File: config.mk
export PLATFORM = ihp-sg13g2
export DESIGN_NAME = voice_operator_scheduler
export DESIGN_NICKNAME = d
export VERILOG_FILES = /design/src/rtl/voice_operator_scheduler_pkg.sv /design/src/rtl/voice_operator_scheduler_fifo.sv /design/src/rtl/voice_operator_scheduler.sv
export SDC_FILE = /design/constraint.sdc
export NUM_CORES = 1
export LEC_CHECK = 0
export ABC_AREA = 1
export BUFFER_PORTS_ARGS = -buffer_cell sg13g2_buf_4
export CAP_MARGIN = 25
export CORE_MARGIN = 20
export CORE_UTILIZATION = 35
export CTS_CLUSTER_SIZE = 5
export DETAILED_ROUTE_END_ITERATION = 8
export HOLD_SLACK_MARGIN = 0.12
export PLACE_DENSITY_LB_ADDON = 0.08
export SETUP_SLACK_MARGIN = 0.05
export SYNTH_ARGS = -nofsm -noshare
export SYNTH_HDL_FRONTEND = slang
export SYNTH_SLANG_ARGS = --single-unit
File: constraint.sdc
create_clock -name i_Clock -period 1.5 [get_ports i_Clock]
set_input_delay 0.225 -clock i_Clock [delete_from_list [all_inputs] [get_ports i_Clock]]
set_output_delay 0.225 -clock i_Clock [all_outputs]
set_load 0.03 [all_outputs]
File: src/rtl/voice_operator_scheduler_pkg.sv
`default_nettype none
// ============================================================================
// voice_operator_scheduler_pkg
//   Shared voice/operator constants, host command encoding and ID helpers.
//   Revision: 1.0
// ============================================================================
package voice_operator_scheduler_pkg;

   localparam int NUM_VOICES          = 12;
   localparam int OPERATORS_PER_VOICE = 6;
   localparam int NUM_VOICE_OPERATORS = NUM_VOICES * OPERATORS_PER_VOICE;
   localparam int VOICE_OPERATOR_ID   = $clog2(NUM_VOICE_OPERATORS);

   typedef logic [VOICE_OPERATOR_ID-1:0] voice_op_id_t;

   typedef enum logic [1:0] {
      CMD_PHASE_STEP    = 2'd0,
      CMD_KEY_ON        = 2'd1,
      CMD_KEY_OFF       = 2'd2,
      CMD_ALL_NOTES_OFF = 2'd3
   } cmd_kind_e;

   typedef struct packed {
      cmd_kind_e    kind;
      voice_op_id_t addr;
      logic [15:0]  data;
   } cmd_t;

   // Operators of one voice are contiguous in the frame.
   function automatic voice_op_id_t getVoiceID(input voice_op_id_t op);
      return VOICE_OPERATOR_ID'(int'(op) / OPERATORS_PER_VOICE);
   endfunction

endpackage
`default_nettype wire

File: src/rtl/voice_operator_scheduler_fifo.sv
`default_nettype none
// ============================================================================
// config_cmd_fifo
//   Synchronous FIFO, valid/ready push, pop strobe, full/empty flags.
//   DEPTH must be a power of two, at least 2.  Revision: 1.0
// ============================================================================
module config_cmd_fifo #(
   parameter int WIDTH = 8,
   parameter int DEPTH = 4
) (
   input  logic             i_Clock,
   input  logic             i_Reset,
   input  logic             i_PushValid,
   output logic             o_PushReady,
   input  logic [WIDTH-1:0] i_PushData,
   input  logic             i_Pop,
   output logic [WIDTH-1:0] o_PopData,
   output logic             o_Full,
   output logic             o_Empty
);

   localparam int AW = $clog2(DEPTH);

   logic [WIDTH-1:0] mem_q [DEPTH];
   logic [AW-1:0]    wr_ptr_q, rd_ptr_q;
   logic [AW:0]      count_q, count_d;
   logic             w_push, w_pop;

   assign o_Full      = (count_q == (AW+1)'(DEPTH));
   assign o_Empty     = (count_q == '0);
   assign o_PushReady = !o_Full;
   assign o_PopData   = mem_q[rd_ptr_q];

   assign w_push = i_PushValid && o_PushReady;
   assign w_pop  = i_Pop && !o_Empty;

   always_comb begin
      count_d = count_q;
      case ({w_push, w_pop})
         2'b10:   count_d = count_q + 1'b1;
         2'b01:   count_d = count_q - 1'b1;
         default: count_d = count_q;
      endcase
   end

   always_ff @(posedge i_Clock) begin
      if (i_Reset) begin
         wr_ptr_q <= '0;
         rd_ptr_q <= '0;
         count_q  <= '0;
      end else begin
         if (w_push) wr_ptr_q <= wr_ptr_q + 1'b1;
         if (w_pop)  rd_ptr_q <= rd_ptr_q + 1'b1;
         count_q <= count_d;
      end
   end

   // Storage needs no reset: entries are only read once counted valid.
   always_ff @(posedge i_Clock) begin
      if (w_push) mem_q[wr_ptr_q] <= i_PushData;
   end

endmodule
`default_nettype wire

File: src/rtl/voice_operator_scheduler.sv
`default_nettype none
// ============================================================================
// voice_operator_scheduler
//   Operator sequencer and config-write serialiser with frame-coherent
//   note-on mask commits. Optional SCHED_RETRIGGER_EN: key-on to a held voice
//   forces one frame of note-off.  Revision: 1.0
// ============================================================================
module voice_operator_scheduler #(
   parameter int NUM_OPS    = voice_operator_scheduler_pkg::NUM_VOICE_OPERATORS,
   parameter int NUM_VOICES = voice_operator_scheduler_pkg::NUM_VOICES,
   parameter int FIFO_DEPTH = 4
) (
   input  logic        i_Clock,
   input  logic        i_Reset,
   input  logic        i_CmdValid,
   output logic        o_CmdReady,
   input  logic [1:0]  i_CmdKind,
   input  logic [voice_operator_scheduler_pkg::VOICE_OPERATOR_ID-1:0] i_CmdAddr,
   input  logic [15:0] i_CmdData,
   output logic [voice_operator_scheduler_pkg::VOICE_OPERATOR_ID-1:0] o_VoiceOperator,
   output logic        o_FrameStart,
   output logic        o_PhaseStepConfigWriteEnable,
   output logic        o_NoteOnConfigWriteEnable,
   output logic [voice_operator_scheduler_pkg::VOICE_OPERATOR_ID-1:0] o_ConfigWriteAddr,
   output logic [15:0] o_ConfigWriteData,
   output logic        o_CmdError
);

   import voice_operator_scheduler_pkg::*;

   localparam int             OPW     = VOICE_OPERATOR_ID;
   localparam logic [OPW-1:0] LAST_OP = OPW'(NUM_OPS - 1);

   cmd_t                  w_push_cmd, w_head;
   logic                  w_fifo_empty, w_fifo_full, w_push_ready, w_pop;
   logic                  w_launch, w_head_in_range, w_head_is_step;
   logic                  w_dirty_after_commit;
   logic [NUM_VOICES-1:0] w_voice_bit, w_commit_mask;

   logic [OPW-1:0]        op_q, op_d;
   logic                  frame_start_q, frame_start_d;
   logic [NUM_VOICES-1:0] mask_q, mask_d;
   logic                  dirty_q, dirty_d;
   logic                  err_q, err_d;
   logic                  ps_we_q, ps_we_d;
   logic                  no_we_q, no_we_d;
   logic [OPW-1:0]        wr_addr_q, wr_addr_d;
   logic [15:0]           wr_data_q, wr_data_d;

   assign w_push_cmd.kind = cmd_kind_e'(i_CmdKind);
   assign w_push_cmd.addr = i_CmdAddr;
   assign w_push_cmd.data = i_CmdData;

   config_cmd_fifo #(
      .WIDTH ($bits(cmd_t)),
      .DEPTH (FIFO_DEPTH)
   ) u_cmd_fifo (
      .i_Clock     (i_Clock),
      .i_Reset     (i_Reset),
      .i_PushValid (i_CmdValid && w_push_ready),
      .o_PushReady (w_push_ready),
      .i_PushData  (w_push_cmd),
      .i_Pop       (w_pop),
      .o_PopData   (w_head),
      .o_Full      (w_fifo_full),
      .o_Empty     (w_fifo_empty)
   );

   assign op_d          = (op_q == LAST_OP) ? '0 : op_q + 1'b1;
   assign frame_start_d = (op_d == '0);

   // The commit is launched one edge early so that it is on the port while
   // the last operator of the frame is on the bus.
   assign w_launch = (op_d == LAST_OP) && dirty_q;

   always_comb begin
      w_head_in_range = 1'b1;
      if (w_head.kind == CMD_PHASE_STEP)
         w_head_in_range = int'(w_head.addr) < NUM_OPS;
      else if (w_head.kind != CMD_ALL_NOTES_OFF)
         w_head_in_range = int'(w_head.addr) < NUM_VOICES;
   end

   assign w_head_is_step = (w_head.kind == CMD_PHASE_STEP);
   assign w_voice_bit    = NUM_VOICES'(1) << w_head.addr;
   assign w_pop          = !w_fifo_empty && !(w_head_is_step && w_head_in_range && w_launch);

`ifdef SCHED_RETRIGGER_EN
   logic [NUM_VOICES-1:0] retrig_q, retrig_d;

   // Retriggered voices are written as 0 once, then the held mask follows.
   assign w_commit_mask        = mask_q & ~retrig_q;
   assign w_dirty_after_commit = |retrig_q;

   always_ff @(posedge i_Clock) begin
      if (i_Reset) retrig_q <= '0;
      else         retrig_q <= retrig_d;
   end
`else
   assign w_commit_mask        = mask_q;
   assign w_dirty_after_commit = 1'b0;
`endif

   always_comb begin
      mask_d    = mask_q;
      dirty_d   = dirty_q;
      err_d     = err_q;
      ps_we_d   = 1'b0;
      no_we_d   = 1'b0;
      wr_addr_d = '0;
      wr_data_d = '0;
`ifdef SCHED_RETRIGGER_EN
      retrig_d  = retrig_q;
`endif

      if (w_launch) begin
         no_we_d   = 1'b1;
         wr_data_d = 16'(w_commit_mask);
         dirty_d   = w_dirty_after_commit;
`ifdef SCHED_RETRIGGER_EN
         retrig_d  = '0;
`endif
      end

      if (w_pop) begin
         if (!w_head_in_range) begin
            err_d = 1'b1;
         end else begin
            case (w_head.kind)
               CMD_PHASE_STEP: begin
                  ps_we_d   = 1'b1;
                  wr_addr_d = w_head.addr;
                  wr_data_d = w_head.data;
               end
               CMD_KEY_ON: begin
                  if ((mask_q & w_voice_bit) == '0) begin
                     mask_d  = mask_q | w_voice_bit;
                     dirty_d = 1'b1;
                  end
`ifdef SCHED_RETRIGGER_EN
                  else begin
                     retrig_d = retrig_d | w_voice_bit;
                     dirty_d  = 1'b1;
                  end
`endif
               end
               CMD_KEY_OFF: begin
                  mask_d   = mask_q & ~w_voice_bit;
                  dirty_d  = 1'b1;
`ifdef SCHED_RETRIGGER_EN
                  retrig_d = retrig_d & ~w_voice_bit;
`endif
               end
               default: begin
                  mask_d   = '0;
                  dirty_d  = 1'b1;
`ifdef SCHED_RETRIGGER_EN
                  retrig_d = '0;
`endif
               end
            endcase
         end
      end
   end

   always_ff @(posedge i_Clock) begin
      if (i_Reset) begin
         op_q          <= '0;
         frame_start_q <= 1'b1;
         mask_q        <= '0;
         dirty_q       <= 1'b1;
         err_q         <= 1'b0;
         ps_we_q       <= 1'b0;
         no_we_q       <= 1'b0;
         wr_addr_q     <= '0;
         wr_data_q     <= '0;
      end else begin
         op_q          <= op_d;
         frame_start_q <= frame_start_d;
         mask_q        <= mask_d;
         dirty_q       <= dirty_d;
         err_q         <= err_d;
         ps_we_q       <= ps_we_d;
         no_we_q       <= no_we_d;
         wr_addr_q     <= wr_addr_d;
         wr_data_q     <= wr_data_d;
      end
   end

   assign o_CmdReady                   = !w_fifo_full;
   assign o_VoiceOperator              = op_q;
   assign o_FrameStart                 = frame_start_q;
   assign o_PhaseStepConfigWriteEnable = ps_we_q;
   assign o_NoteOnConfigWriteEnable    = no_we_q;
   assign o_ConfigWriteAddr            = wr_addr_q;
   assign o_ConfigWriteData            = wr_data_q;
   assign o_CmdError                   = err_q;

endmodule
`default_nettype wire

==> results of run 1 <==
## worst max path at each step
stage	slack (ns)	cells after the start	to	start
after global placement	-0.27	17	mask_q[3]	flip-flop
final	-0.25	18	mask_q[3]	flip-flop
after CTS	-0.20	18	mask_q[3]	flip-flop
after global routing	-0.44	18	mask_q[5]	flip-flop
after detailed placement	-0.29	17	mask_q[3]	flip-flop
after floorplan	-0.09	17	mask_q[1]	flip-flop
## synthesized netlist by cell type, types with 2 or more instances
cell type	number	area share [%]
nand3_1	36	2.4
xnor2_1	3	0.32
inv_1	59	2.4
nor2b_2	2	0.19
a21oi_1	51	3.4
dfrbpq_1	156	56
o21ai_1	117	7.8
and2_1	6	0.40
a21o_1	21	2.0
nor4_1	2	0.16
buf_8	4	0.69
nand4_1	7	0.56
a21oi_2	9	0.96
nor2_2	6	0.48
buf_2	4	0.27
buf_1	38	2.0
nor2b_1	6	0.40
buf_16	2	0.67
nand2b_1	5	0.33
nor2_1	35	1.9
nand2_1	190	10
a22oi_1	19	1.5
buf_4	5	0.53
nor3_2	9	1.1
inv_2	6	0.32
nor3_1	18	1.2
nand2_2	19	1.5
inv_4	3	0.24
## worst reg2reg max path, stage by stage, from the launching register on
cell,delay (ns)
dfrbpq_2,0.23
inv_4,0.06
buf_8,0.08
nand2_2,0.02
nand3_1,0.08
nand2_2,0.06
nand2_2,0.09
buf_1,0.09
nor3_2,0.18
buf_1,0.12
nand3_1,0.06
nand3_1,0.06
nor2_1,0.04
nand3_1,0.05
nand2_2,0.09
nand2_2,0.09
buf_8,0.10
nand2_2,0.05
a21oi_2,0.05
## layout make-up
cell class	instances	share of cell area, %
Clock buffer	50	7.992
Clock inverter	4	0.1151
Inverter	68	2.120
Multi-Input combinational cell	562	26.98
Sequential cell	156	40.46
Tie cell	156	5.987
Timing Repair Buffer	281	16.35
## logic make-up after synthesis
group / after synthesis / synth area share (%)
AOI/OAI and AO/OA: 217 / 15.62
xor gates and xnor gates: 3 / 0.3197
buffers and inverters: 121 / 7.100
DFF: 156 / 56.11
other: 1 / 0.05329
and+or+nand+nor: 342 / 20.80
## through the flow
stage	hold slack, ns	std cells	util [%]
floorplan	0.2658	995	-
global placement	0.2771	1175	43.77
detailed placement	0.2811	1175	43.77
CTS	0.2114	1271	49.56
global route	0.2249	1277	49.85
finish	0.2087	1277	49.85
## registers in the layout, indices dropped and copies added, names as in the netlist, named ones only
| register | count |
|---|---|
| o_VoiceOperator | 7 |
| u_cmd_fifo.rd_ptr_q | 2 |
| o_ConfigWriteData | 16 |
| u_cmd_fifo.wr_ptr_q | 2 |
| o_ConfigWriteAddr | 7 |
| u_cmd_fifo.count_q | 3 |
| o_FrameStart | 1 |
| o_CmdError | 1 |
| mask_q | 12 |
| o_NoteOnConfigWriteEnable | 1 |
| u_cmd_fifo.mem_q | 100 |
| dirty_q | 1 |
| o_PhaseStepConfigWriteEnable | 1 |
## timing repair
item / 4_1_cts / 5_1_grt
setup endpoints to repair: 45 / 61
cloned: 0 / 0
pin swaps: 5 / 5
hold buffers: 26 / 0
hold endpoints to repair: 100 / 0
setup buffers: 17 / 7
resized for setup: 21 / 14
## report_power, final
| group | switching (W) | total, W | internal (W) |
|---|---|---|---|
| Combinational | 0.00254 | 0.00449 | 0.00195 |
| Sequential | 0.000325 | 0.00729 | 0.00696 |
| Clock | 0.00141 | 0.00459 | 0.00318 |
| Total | 0.00428 | 0.0164 | 0.0121 |
## metal layers
metal	routed length (um)	global-route usage, %	share of wire [%]	up-vias
Metal2	14590	15.60	54	2757
Metal5	16	0	0.059	-
Metal3	12110	11.02	45	42
Metal4	217	0	0.81	2
Metal1	-	-	-	3620
==> impl_metrics.env, run 1 <==
export IMPL_outcome="finished with violations"
export IMPL_failed_checks="fanout limit, setup timing"
export IMPL_whs_endpoint="u_cmd_fifo.wr_ptr_q[0]"
export IMPL_dp_slack_ns=-0.2920
export IMPL_drv_fanout=1
export IMPL_clock_sinks=156
export IMPL_r2r_end="mask_q[3]"
export IMPL_maxCapViolations=0
export IMPL_finalInstanceArea_sq_um=18910
export IMPL_finalCritPeriodShare_pct=116.9
export IMPL_grt_pass1_wl_um=42390
export IMPL_h_tree_depth=5
export IMPL_fin_tns_setup_ns=-6.978
export IMPL_drive_above_1_share_pct=19.11
export IMPL_critPathRequiredTime_ns=1.75
export IMPL_start_util_pct=35.90
export IMPL_final_nets=1302
export IMPL_placedInstanceArea_sq_um=16610
export IMPL_worst_slack_ns=-0.2531
export IMPL_clk_pin_slew_ns=0.03
export IMPL_ant_nets=0
export IMPL_synth_cells=840
export IMPL_crit_path_top_delay_cell="dfrbpq_2"
export IMPL_antenna_cells=0
export IMPL_drc_errors=0
export IMPL_area_growth_pct=38.84
export IMPL_syn_area_per_cell_sq_um=16.22
export IMPL_final_cell_mix="nand2_1 (178), tiehi (156), dfrbpq_1 (151), buf_1 (146), o21ai_1 (117)"
export IMPL_rsz0062_at_grt="yes"
export IMPL_grt_remaining_overflow=0
export IMPL_first_pass_iters=4
export IMPL_syn_cell_area_sq_um=13620
export IMPL_hold_depth=5
export IMPL_cts_buffers_inserted=49
export IMPL_core_sq_um=37940
export IMPL_setup_worst_path_start_class="flip-flop"
export IMPL_rr_worst_depth=18
export IMPL_worstPathCellList="inv_4 > buf_8 > nand2_2 > nand3_1 > nand2_2 > nand2_2 > buf_1 > nor3_2 > buf_1 > nand3_1 > nand3_1 > nor2_1 > nand3_1 > nand2_2 > nand2_2 > buf_8 > nand2_2 > a21oi_2"
export IMPL_power_density_nw_per_um2=865.2
export IMPL_final_common_cell="nand2_1"
export IMPL_finalSetupViolations=44
export IMPL_crit_buf_inv=5
export IMPL_max_stage_delay_ns=0.23
export IMPL_synth_seq_cells=156
export IMPL_grt_max_degree=17
export IMPL_antenna_found_initial=0
export IMPL_yosys_warnings=1
export IMPL_skew_ns=0.005372
export IMPL_max_slew_worst_pin_slew_ns=0.2598
export IMPL_taps=0
export IMPL_drtIter0Drc=256
export IMPL_slew_headroom_pct=89.64
export IMPL_clock_latency_ns=0.38
export IMPL_ios=63
export IMPL_yosys_most_used_dff="dfrbpq_1"
export IMPL_place_hpwl_um=20450
export IMPL_holdCritStartpoint="i_CmdValid"
export IMPL_routedWlPerCell_um=21.09
export IMPL_cts_tree="built"
export IMPL_die_w_um=237.3
export IMPL_critPathCaptureType="flip-flop"
export IMPL_worstPathArrival_ns=2.00
export IMPL_fin_crit_ns=1.753
export IMPL_fp_dieH_um=237.3
export IMPL_fp_row_count=51
export IMPL_path_common_cell="nand2_2"
export IMPL_multiInputGateArea_sq_um=5102
export IMPL_gp_congestion=0.4814
export IMPL_cpLargestDelayFamily="simple AND/OR/NAND/NOR gates"
export IMPL_viasPerCell=5.028
export IMPL_total_power_w=0.01636
export IMPL_maxSlewViolCount=0
export IMPL_grt_usage_pct=6.544
export IMPL_yosysSeqAreaShare_pct=56.11
export IMPL_portBuffers=62
export IMPL_dieArea_sq_um=56300
export IMPL_fillerInstances=2222
export IMPL_hold_viol_final=0
export IMPL_vias=6421
export IMPL_ys_types=30
export IMPL_regArea_sq_um=7651
export IMPL_grt_pass1_vias=6721
export IMPL_clk_path_buf_depth=3
export IMPL_clock_fmax_mhz=570.4
export IMPL_root_buffer="buf_8"
export IMPL_cp_max_fo=7
export IMPL_peakVddDrop_uv=27140
export IMPL_wl_um=26940
export IMPL_crit_type="flip-flop to flip-flop"
export IMPL_p_leak_nw=1312
export IMPL_hp_class="primary input to flip-flop"
export IMPL_regToRegSetupSlack_ns=-0.25
No activity file was read; power rests on OpenSTA's default activity.
==> inputs of run 2 (changes only) <==
--- a/config.mk
+++ b/config.mk
@@ -14,7 +14,7 @@
 export DETAILED_ROUTE_END_ITERATION = 8
 export HOLD_SLACK_MARGIN = 0.12
 export PLACE_DENSITY_LB_ADDON = 0.08
-export SETUP_SLACK_MARGIN = 0.05
+export SETUP_SLACK_MARGIN = 0.1
 export SYNTH_ARGS = -nofsm -noshare
 export SYNTH_HDL_FRONTEND = slang
 export SYNTH_SLANG_ARGS = --single-unit
==> run 2 against run 1 <==
Compared with the run above: the run still ends with fanout limit, setup timing unresolved; cell count is 1.5% higher; wire length is 0.67% lower; clock-buffer cell count unchanged; critical path type unchanged; largest cell class unchanged; largest power group unchanged; highest routed layer is now Metal4.
==> impl_metrics.env, run 2 (synthesis gave the netlist of run 1 again) <==
export IMPL_outcome="finished with violations"
export IMPL_failed_checks="fanout limit, setup timing"
export IMPL_final_nets=1321
export IMPL_vias=6452
export IMPL_regToRegSetupSlack_ns=-0.24
export IMPL_routedWlPerCell_um=20.64
export IMPL_clk_pin_slew_ns=0.03
export IMPL_worstPathArrival_ns=1.99
export IMPL_finalInstanceArea_sq_um=19220
export IMPL_total_power_w=0.01673
export IMPL_die_w_um=237.3
export IMPL_area_growth_pct=41.09
export IMPL_peakVddDrop_uv=13900
export IMPL_grt_remaining_overflow=0
export IMPL_grt_usage_pct=6.470
export IMPL_finalCritPeriodShare_pct=115.8
export IMPL_cts_buffers_inserted=49
export IMPL_dieArea_sq_um=56300
export IMPL_drv_fanout=1
export IMPL_antenna_found_initial=0
export IMPL_clock_latency_ns=0.37
export IMPL_skew_ns=0.005275
export IMPL_fp_row_count=51
export IMPL_hp_class="primary input to flip-flop"
export IMPL_start_util_pct=35.90
export IMPL_r2r_end="mask_q[4]"
export IMPL_maxCapViolations=0
export IMPL_hold_ws_ns=0.1248
export IMPL_cts_tree="built"
export IMPL_grt_pass1_vias=7047
export IMPL_first_pass_iters=4
export IMPL_portBuffers=62
export IMPL_finalSetupViolations=43
export IMPL_clock_sinks=156
export IMPL_power_density_nw_per_um2=870.7
export IMPL_holdCritStartpoint="i_CmdAddr[4]"
export IMPL_dr_wl_metal3_um=12470
export IMPL_rr_worst_depth=17
export IMPL_place_hpwl_um=20290
export IMPL_wl_metal2_um=14040
export IMPL_grt_pass1_wl_um=42500
export IMPL_fin_util_pct=50.66
export IMPL_setup_worst_path_start_class="flip-flop"
export IMPL_viasPerCell=4.978
export IMPL_hold_depth=3
export IMPL_core_sq_um=37940
export IMPL_gp_congestion=0.4891
export IMPL_fin_crit_ns=1.737
export IMPL_slew_headroom_pct=91.20
export IMPL_grt_max_degree=17
export IMPL_ant_nets=0
export IMPL_drive_above_1_share_pct=20.29
export IMPL_whs_endpoint="u_cmd_fifo.mem_q[2][20]"
export IMPL_critPathRequiredTime_ns=1.75
export IMPL_rsz0062_at_grt="yes"
export IMPL_clock_fmax_mhz=575.6
export IMPL_placedInstanceArea_sq_um=16620
export IMPL_cp_max_fo=7
export IMPL_worst_slack_ns=-0.2373
export IMPL_hold_viol_final=0
export IMPL_largest_register="u_cmd_fifo.mem_q"
export IMPL_p_leak_nw=1289
export IMPL_regArea_sq_um=7651
export IMPL_fp_dieH_um=237.3
export IMPL_clk_path_buf_depth=3
export IMPL_maxSlewViolCount=0
export IMPL_largest_register_ffs=100
export IMPL_multiInputGateArea_sq_um=5171
export IMPL_final_cell_mix="nand2_1 (178), buf_1 (160), tiehi (156), dfrbpq_1 (151), o21ai_1 (117)"
export IMPL_antenna_cells=0
export IMPL_fillerInstances=2245
export IMPL_crit_type="flip-flop to flip-flop"
export IMPL_critPathCaptureType="flip-flop"
export IMPL_routed_wl_metal4_um=244
export IMPL_drtIter0Drc=151
export IMPL_max_slew_worst_pin_slew_ns=0.2205
export IMPL_taps=0
export IMPL_drc_errors=0
export IMPL_top_layer="Metal4"
export IMPL_root_buffer="buf_8"
export IMPL_final_common_cell="nand2_1"
export IMPL_ios=63
export IMPL_fin_tns_setup_ns=-6.840
export IMPL_h_tree_depth=5
export IMPL_wl_um=26760
-- run 2: cell count changes in the layout (fill, tap and decap cells not counted), sizes merged --
cell,before,now
dlygate4sd3,26,24
buf,305,326
-- run 2: routing by layer --
metal / GRT usage (%) / vias up
Metal1: - / 3646
Metal4: 0 / 0
Metal3: 11.37 / 44
Metal5: 0 / -
Metal2: 14.82 / 2762
-- run 2: worst max path at each step --
stage               slack, ns  startpoint  cells after the start   endpoint
CTS                     -0.21   flip-flop                     16  mask_q[4]
global route            -0.38   flip-flop                     19  mask_q[4]
global placement        -0.23   flip-flop                     15  mask_q[3]
finish                  -0.24   flip-flop                     17  mask_q[4]
detailed placement      -0.26   flip-flop                     18  mask_q[3]
floorplan               -0.09   flip-flop                     17  mask_q[1]
-- run 2: repair_timing --
action                     in CTS  in global routing
setup buffers                  21                 14
pin swaps                      15                 12
hold buffers                   24                  0
setup endpoints to repair      45                 85
resized for setup              38                 28
hold endpoints to repair       92                  0
-- run 2: critical path, cell delays in order (launching register included) --
cell and delay, ns:
dfrbpq_2 0.22, buf_1 0.09, a21oi_2 0.06, o21ai_1 0.08, nand2_1 0.07, buf_1 0.08, buf_1 0.07, buf_2 0.08
nor2b_2 0.09, o21ai_1 0.06, nand2_1 0.04, o21ai_1 0.09, nor3_2 0.18, nand2_2 0.11, buf_1 0.09, buf_2 0.07
nand2_1 0.03, nor2b_1 0.09
-- run 2: metrics by stage --
step                setup slack (ns)  std cells
floorplan                   -0.08734        995
global placement             -0.2317       1183
detailed placement           -0.2630       1183
CTS                          -0.2128       1282
global route                 -0.3832       1296
finish                       -0.2373       1296
-- run 2: final cells by class --
type                    count  area share, %
inverters                  68          2.105
tie cells                 156          5.891
multi-input cells         562          26.91
clock buffers              50          7.864
repair buffers            300          17.31
flip-flops and latches    156          39.81
clock inverters             4         0.1133
-- run 2: power by group --
group	total, W	switching, W	internal, W
logic	0.00488	0.00264	0.00224
clock network	0.00457	0.00139	0.00317
registers	0.00729	0.000329	0.00696
total	0.0167	0.00435	0.0124
==> inputs of run 3 (changes only) <==
--- a/config.mk
+++ b/config.mk
@@ -14,6 +14,7 @@
 export DETAILED_ROUTE_END_ITERATION = 8
 export HOLD_SLACK_MARGIN = 0.12
 export PLACE_DENSITY_LB_ADDON = 0.08
+export RECOVER_POWER = 25
 export SETUP_SLACK_MARGIN = 0.1
 export SYNTH_ARGS = -nofsm -noshare
 export SYNTH_HDL_FRONTEND = slang
==> run 3 against run 2 <==
Compared with the run above: the flow still finishes with violations (fanout limit, setup timing); clock power barely moved; clock skew about the same; die area stayed put; sequential power is essentially flat; hold slack got worse by 0.0013 ns; maximum frequency grew 0.25%; non-clock buffer count unchanged; register-to-register slack about the same; combinational power shrank 1%; cell area fell by 1.1%; clock-buffer cell count is the same; highest routed layer unchanged; critical endpoint unchanged; critical path depth unchanged.
==> impl_metrics.env, run 3 (synthesis gave the netlist of run 1 again) <==
export IMPL_regToRegSetupSlack_ns=-0.23
export IMPL_max_slew_worst_pin_slew_ns=0.2179
export IMPL_final_cell_mix="buf_1 (190), nand2_1 (178), tiehi (156), dfrbpq_1 (151), o21ai_1 (117)"
export IMPL_skew_ns=0.005668
export IMPL_gp_congestion=0.4891
export IMPL_core_sq_um=37940
export IMPL_clock_latency_ns=0.37
export IMPL_cpLargestDelayFamily="simple AND/OR/NAND/NOR gates"
export IMPL_dieArea_sq_um=56300
export IMPL_ant_nets=0
export IMPL_clock_fmax_mhz=577.0
export IMPL_largest_register="u_cmd_fifo.mem_q"
export IMPL_taps=0
export IMPL_area_growth_pct=39.50
export IMPL_final_nets=1321
export IMPL_path_common_cell="buf_1"
export IMPL_outcome="finished with violations"
export IMPL_routedWlPerCell_um=20.64
export IMPL_critPathRequiredTime_ns=1.75
export IMPL_slew_headroom_pct=91.31
export IMPL_finalCritPeriodShare_pct=115.5
export IMPL_grt_pass1_vias=7047
export IMPL_grt_usage_pct=6.470
export IMPL_die_w_um=237.3
export IMPL_rsz0062_at_grt="yes"
export IMPL_clock_sinks=156
export IMPL_rr_worst_depth=17
export IMPL_antenna_found_initial=0
export IMPL_fp_dieH_um=237.3
export IMPL_total_power_w=0.01667
export IMPL_place_hpwl_um=20290
export IMPL_wl_um=26750
export IMPL_finalSetupViolations=43
export IMPL_worstPathArrival_ns=1.98
export IMPL_endpoint="mask_q[4]"
export IMPL_worstPathCellList="buf_1 > a21oi_2 > o21ai_1 > nand2_1 > buf_1 > buf_1 > buf_2 > nor2b_2 > o21ai_1 > nand2_1 > o21ai_1 > nor3_2 > nand2_2 > buf_1 > buf_2 > nand2_1 > nor2b_1"
export IMPL_r2r_end="mask_q[4]"
export IMPL_portBuffers=62
export IMPL_hp_class="primary input to flip-flop"
export IMPL_h_tree_depth=5
export IMPL_failed_checks="fanout limit, setup timing"
export IMPL_dp_slack_ns=-0.2630
export IMPL_power_density_nw_per_um2=877.1
export IMPL_clk_pin_slew_ns=0.03
export IMPL_ios=63
export IMPL_maxCapViolations=0
export IMPL_setup_worst_path_start_class="flip-flop"
export IMPL_grt_max_degree=17
export IMPL_crit_path_top_delay_cell="dfrbpq_2"
export IMPL_cts_buffers_inserted=49
export IMPL_drive_above_1_share_pct=17.98
export IMPL_final_common_cell="buf_1"
export IMPL_fin_crit_ns=1.733
export IMPL_drc_errors=0
export IMPL_first_pass_iters=4
export IMPL_finalInstanceArea_sq_um=19000
export IMPL_max_stage_delay_ns=0.22
export IMPL_fp_row_count=51
export IMPL_final_cells=1296
export IMPL_root_buffer="buf_8"
export IMPL_grt_remaining_overflow=0
export IMPL_path_depth=17
export IMPL_vias=6451
export IMPL_start_util_pct=35.90
export IMPL_grt_pass1_wl_um=42500
export IMPL_cp_max_fo=7
export IMPL_worst_slack_ns=-0.2330
export IMPL_maxSlewViolCount=0
export IMPL_dp_cells=1183
export IMPL_critPathCaptureType="flip-flop"
export IMPL_p_leak_nw=1293
export IMPL_crit_type="flip-flop to flip-flop"
export IMPL_antenna_cells=0
export IMPL_peakVddDrop_uv=13900
export IMPL_cts_tree="built"
export IMPL_fin_util_pct=50.08
export IMPL_hold_viol_final=0
export IMPL_crit_buf_inv=6
export IMPL_largest_register_ffs=100
export IMPL_drv_fanout=1
export IMPL_viasPerCell=4.978
export IMPL_drtIter0Drc=161
export IMPL_placedInstanceArea_sq_um=16620
export IMPL_clk_path_buf_depth=3
run 3: cell types whose count changed in the layout (fill, tap and decap cells not counted):
cell   change
buf_1     +30
buf_4     -30
run 3: cell type report:
type                       count  area, sq um
clock buffer                  50         1511
clock inverter                 4        21.77
fill                        2269        18940
inverter                      68        404.6
multi-input combinational    562         5171
sequential                   156         7651
tie                          156         1132
timing repair buffer         300         3108
run 3: how the worst min path moves through the flow:
stage                                 start                 endpoint  slack, ns  cells after the start
floorplan           u_cmd_fifo.mem_q[0][18]  u_cmd_fifo.mem_q[0][18]       0.27                      2
global placement    u_cmd_fifo.mem_q[2][23]  u_cmd_fifo.mem_q[2][23]       0.28                      2
CTS                            i_CmdAddr[4]  u_cmd_fifo.mem_q[2][20]       0.12                      3
finish                         i_CmdAddr[4]  u_cmd_fifo.mem_q[2][20]       0.12                      3
global route                   i_CmdAddr[4]  u_cmd_fifo.mem_q[2][20]       0.12                      3
detailed placement  u_cmd_fifo.mem_q[3][13]  u_cmd_fifo.mem_q[3][13]       0.28                      2
run 3: worst register-to-register path, stage by stage, from the launching register on:
cell      delay (ns)
dfrbpq_2        0.22
buf_1           0.09
a21oi_2         0.06
o21ai_1         0.08
nand2_1         0.08
buf_1           0.08
buf_1           0.07
buf_2           0.08
nor2b_2         0.09
o21ai_1         0.06
nand2_1         0.04
o21ai_1         0.09
nor3_2          0.18
nand2_2         0.11
buf_1           0.09
buf_2           0.07
nand2_1         0.03
nor2b_1         0.09
run 3: power breakdown:
part / internal (W) / switching [W]
Sequential: 0.00696 / 0.000323
Combinational: 0.00217 / 0.00264
Clock: 0.00317 / 0.00140
Total: 0.0123 / 0.00436
run 3: routing by layer:
metal	wire, um	vias to the layer above	GRT usage, %
Metal5	0	-	0
Metal4	226	0	0
Metal3	12480	34	11.37
Metal2	14040	2768	14.82
Metal1	-	3649	-
run 3: repair_timing:
| item | in CTS | in global routing |
|---|---|---|
| cloned | 0 | 0 |
| setup buffers | 21 | 14 |
| endpoints found under the hold margin | 92 | 0 |
| hold buffers | 24 | 0 |
| resized for setup | 38 | 28 |
| endpoints found under the setup margin | 45 | 85 |
| pin swaps | 15 | 12 |
run 3: metrics by stage:
stage / TNS, ns / hold WS (ns)
2_1_floorplan: -1.838 / 0.2658
3_3_place_gp: -5.060 / 0.2780
3_5_place_dp: -7.135 / 0.2806
4_1_cts: -6.644 / 0.1207
5_1_grt: -12.91 / 0.1247
6_report: -6.762 / 0.1234
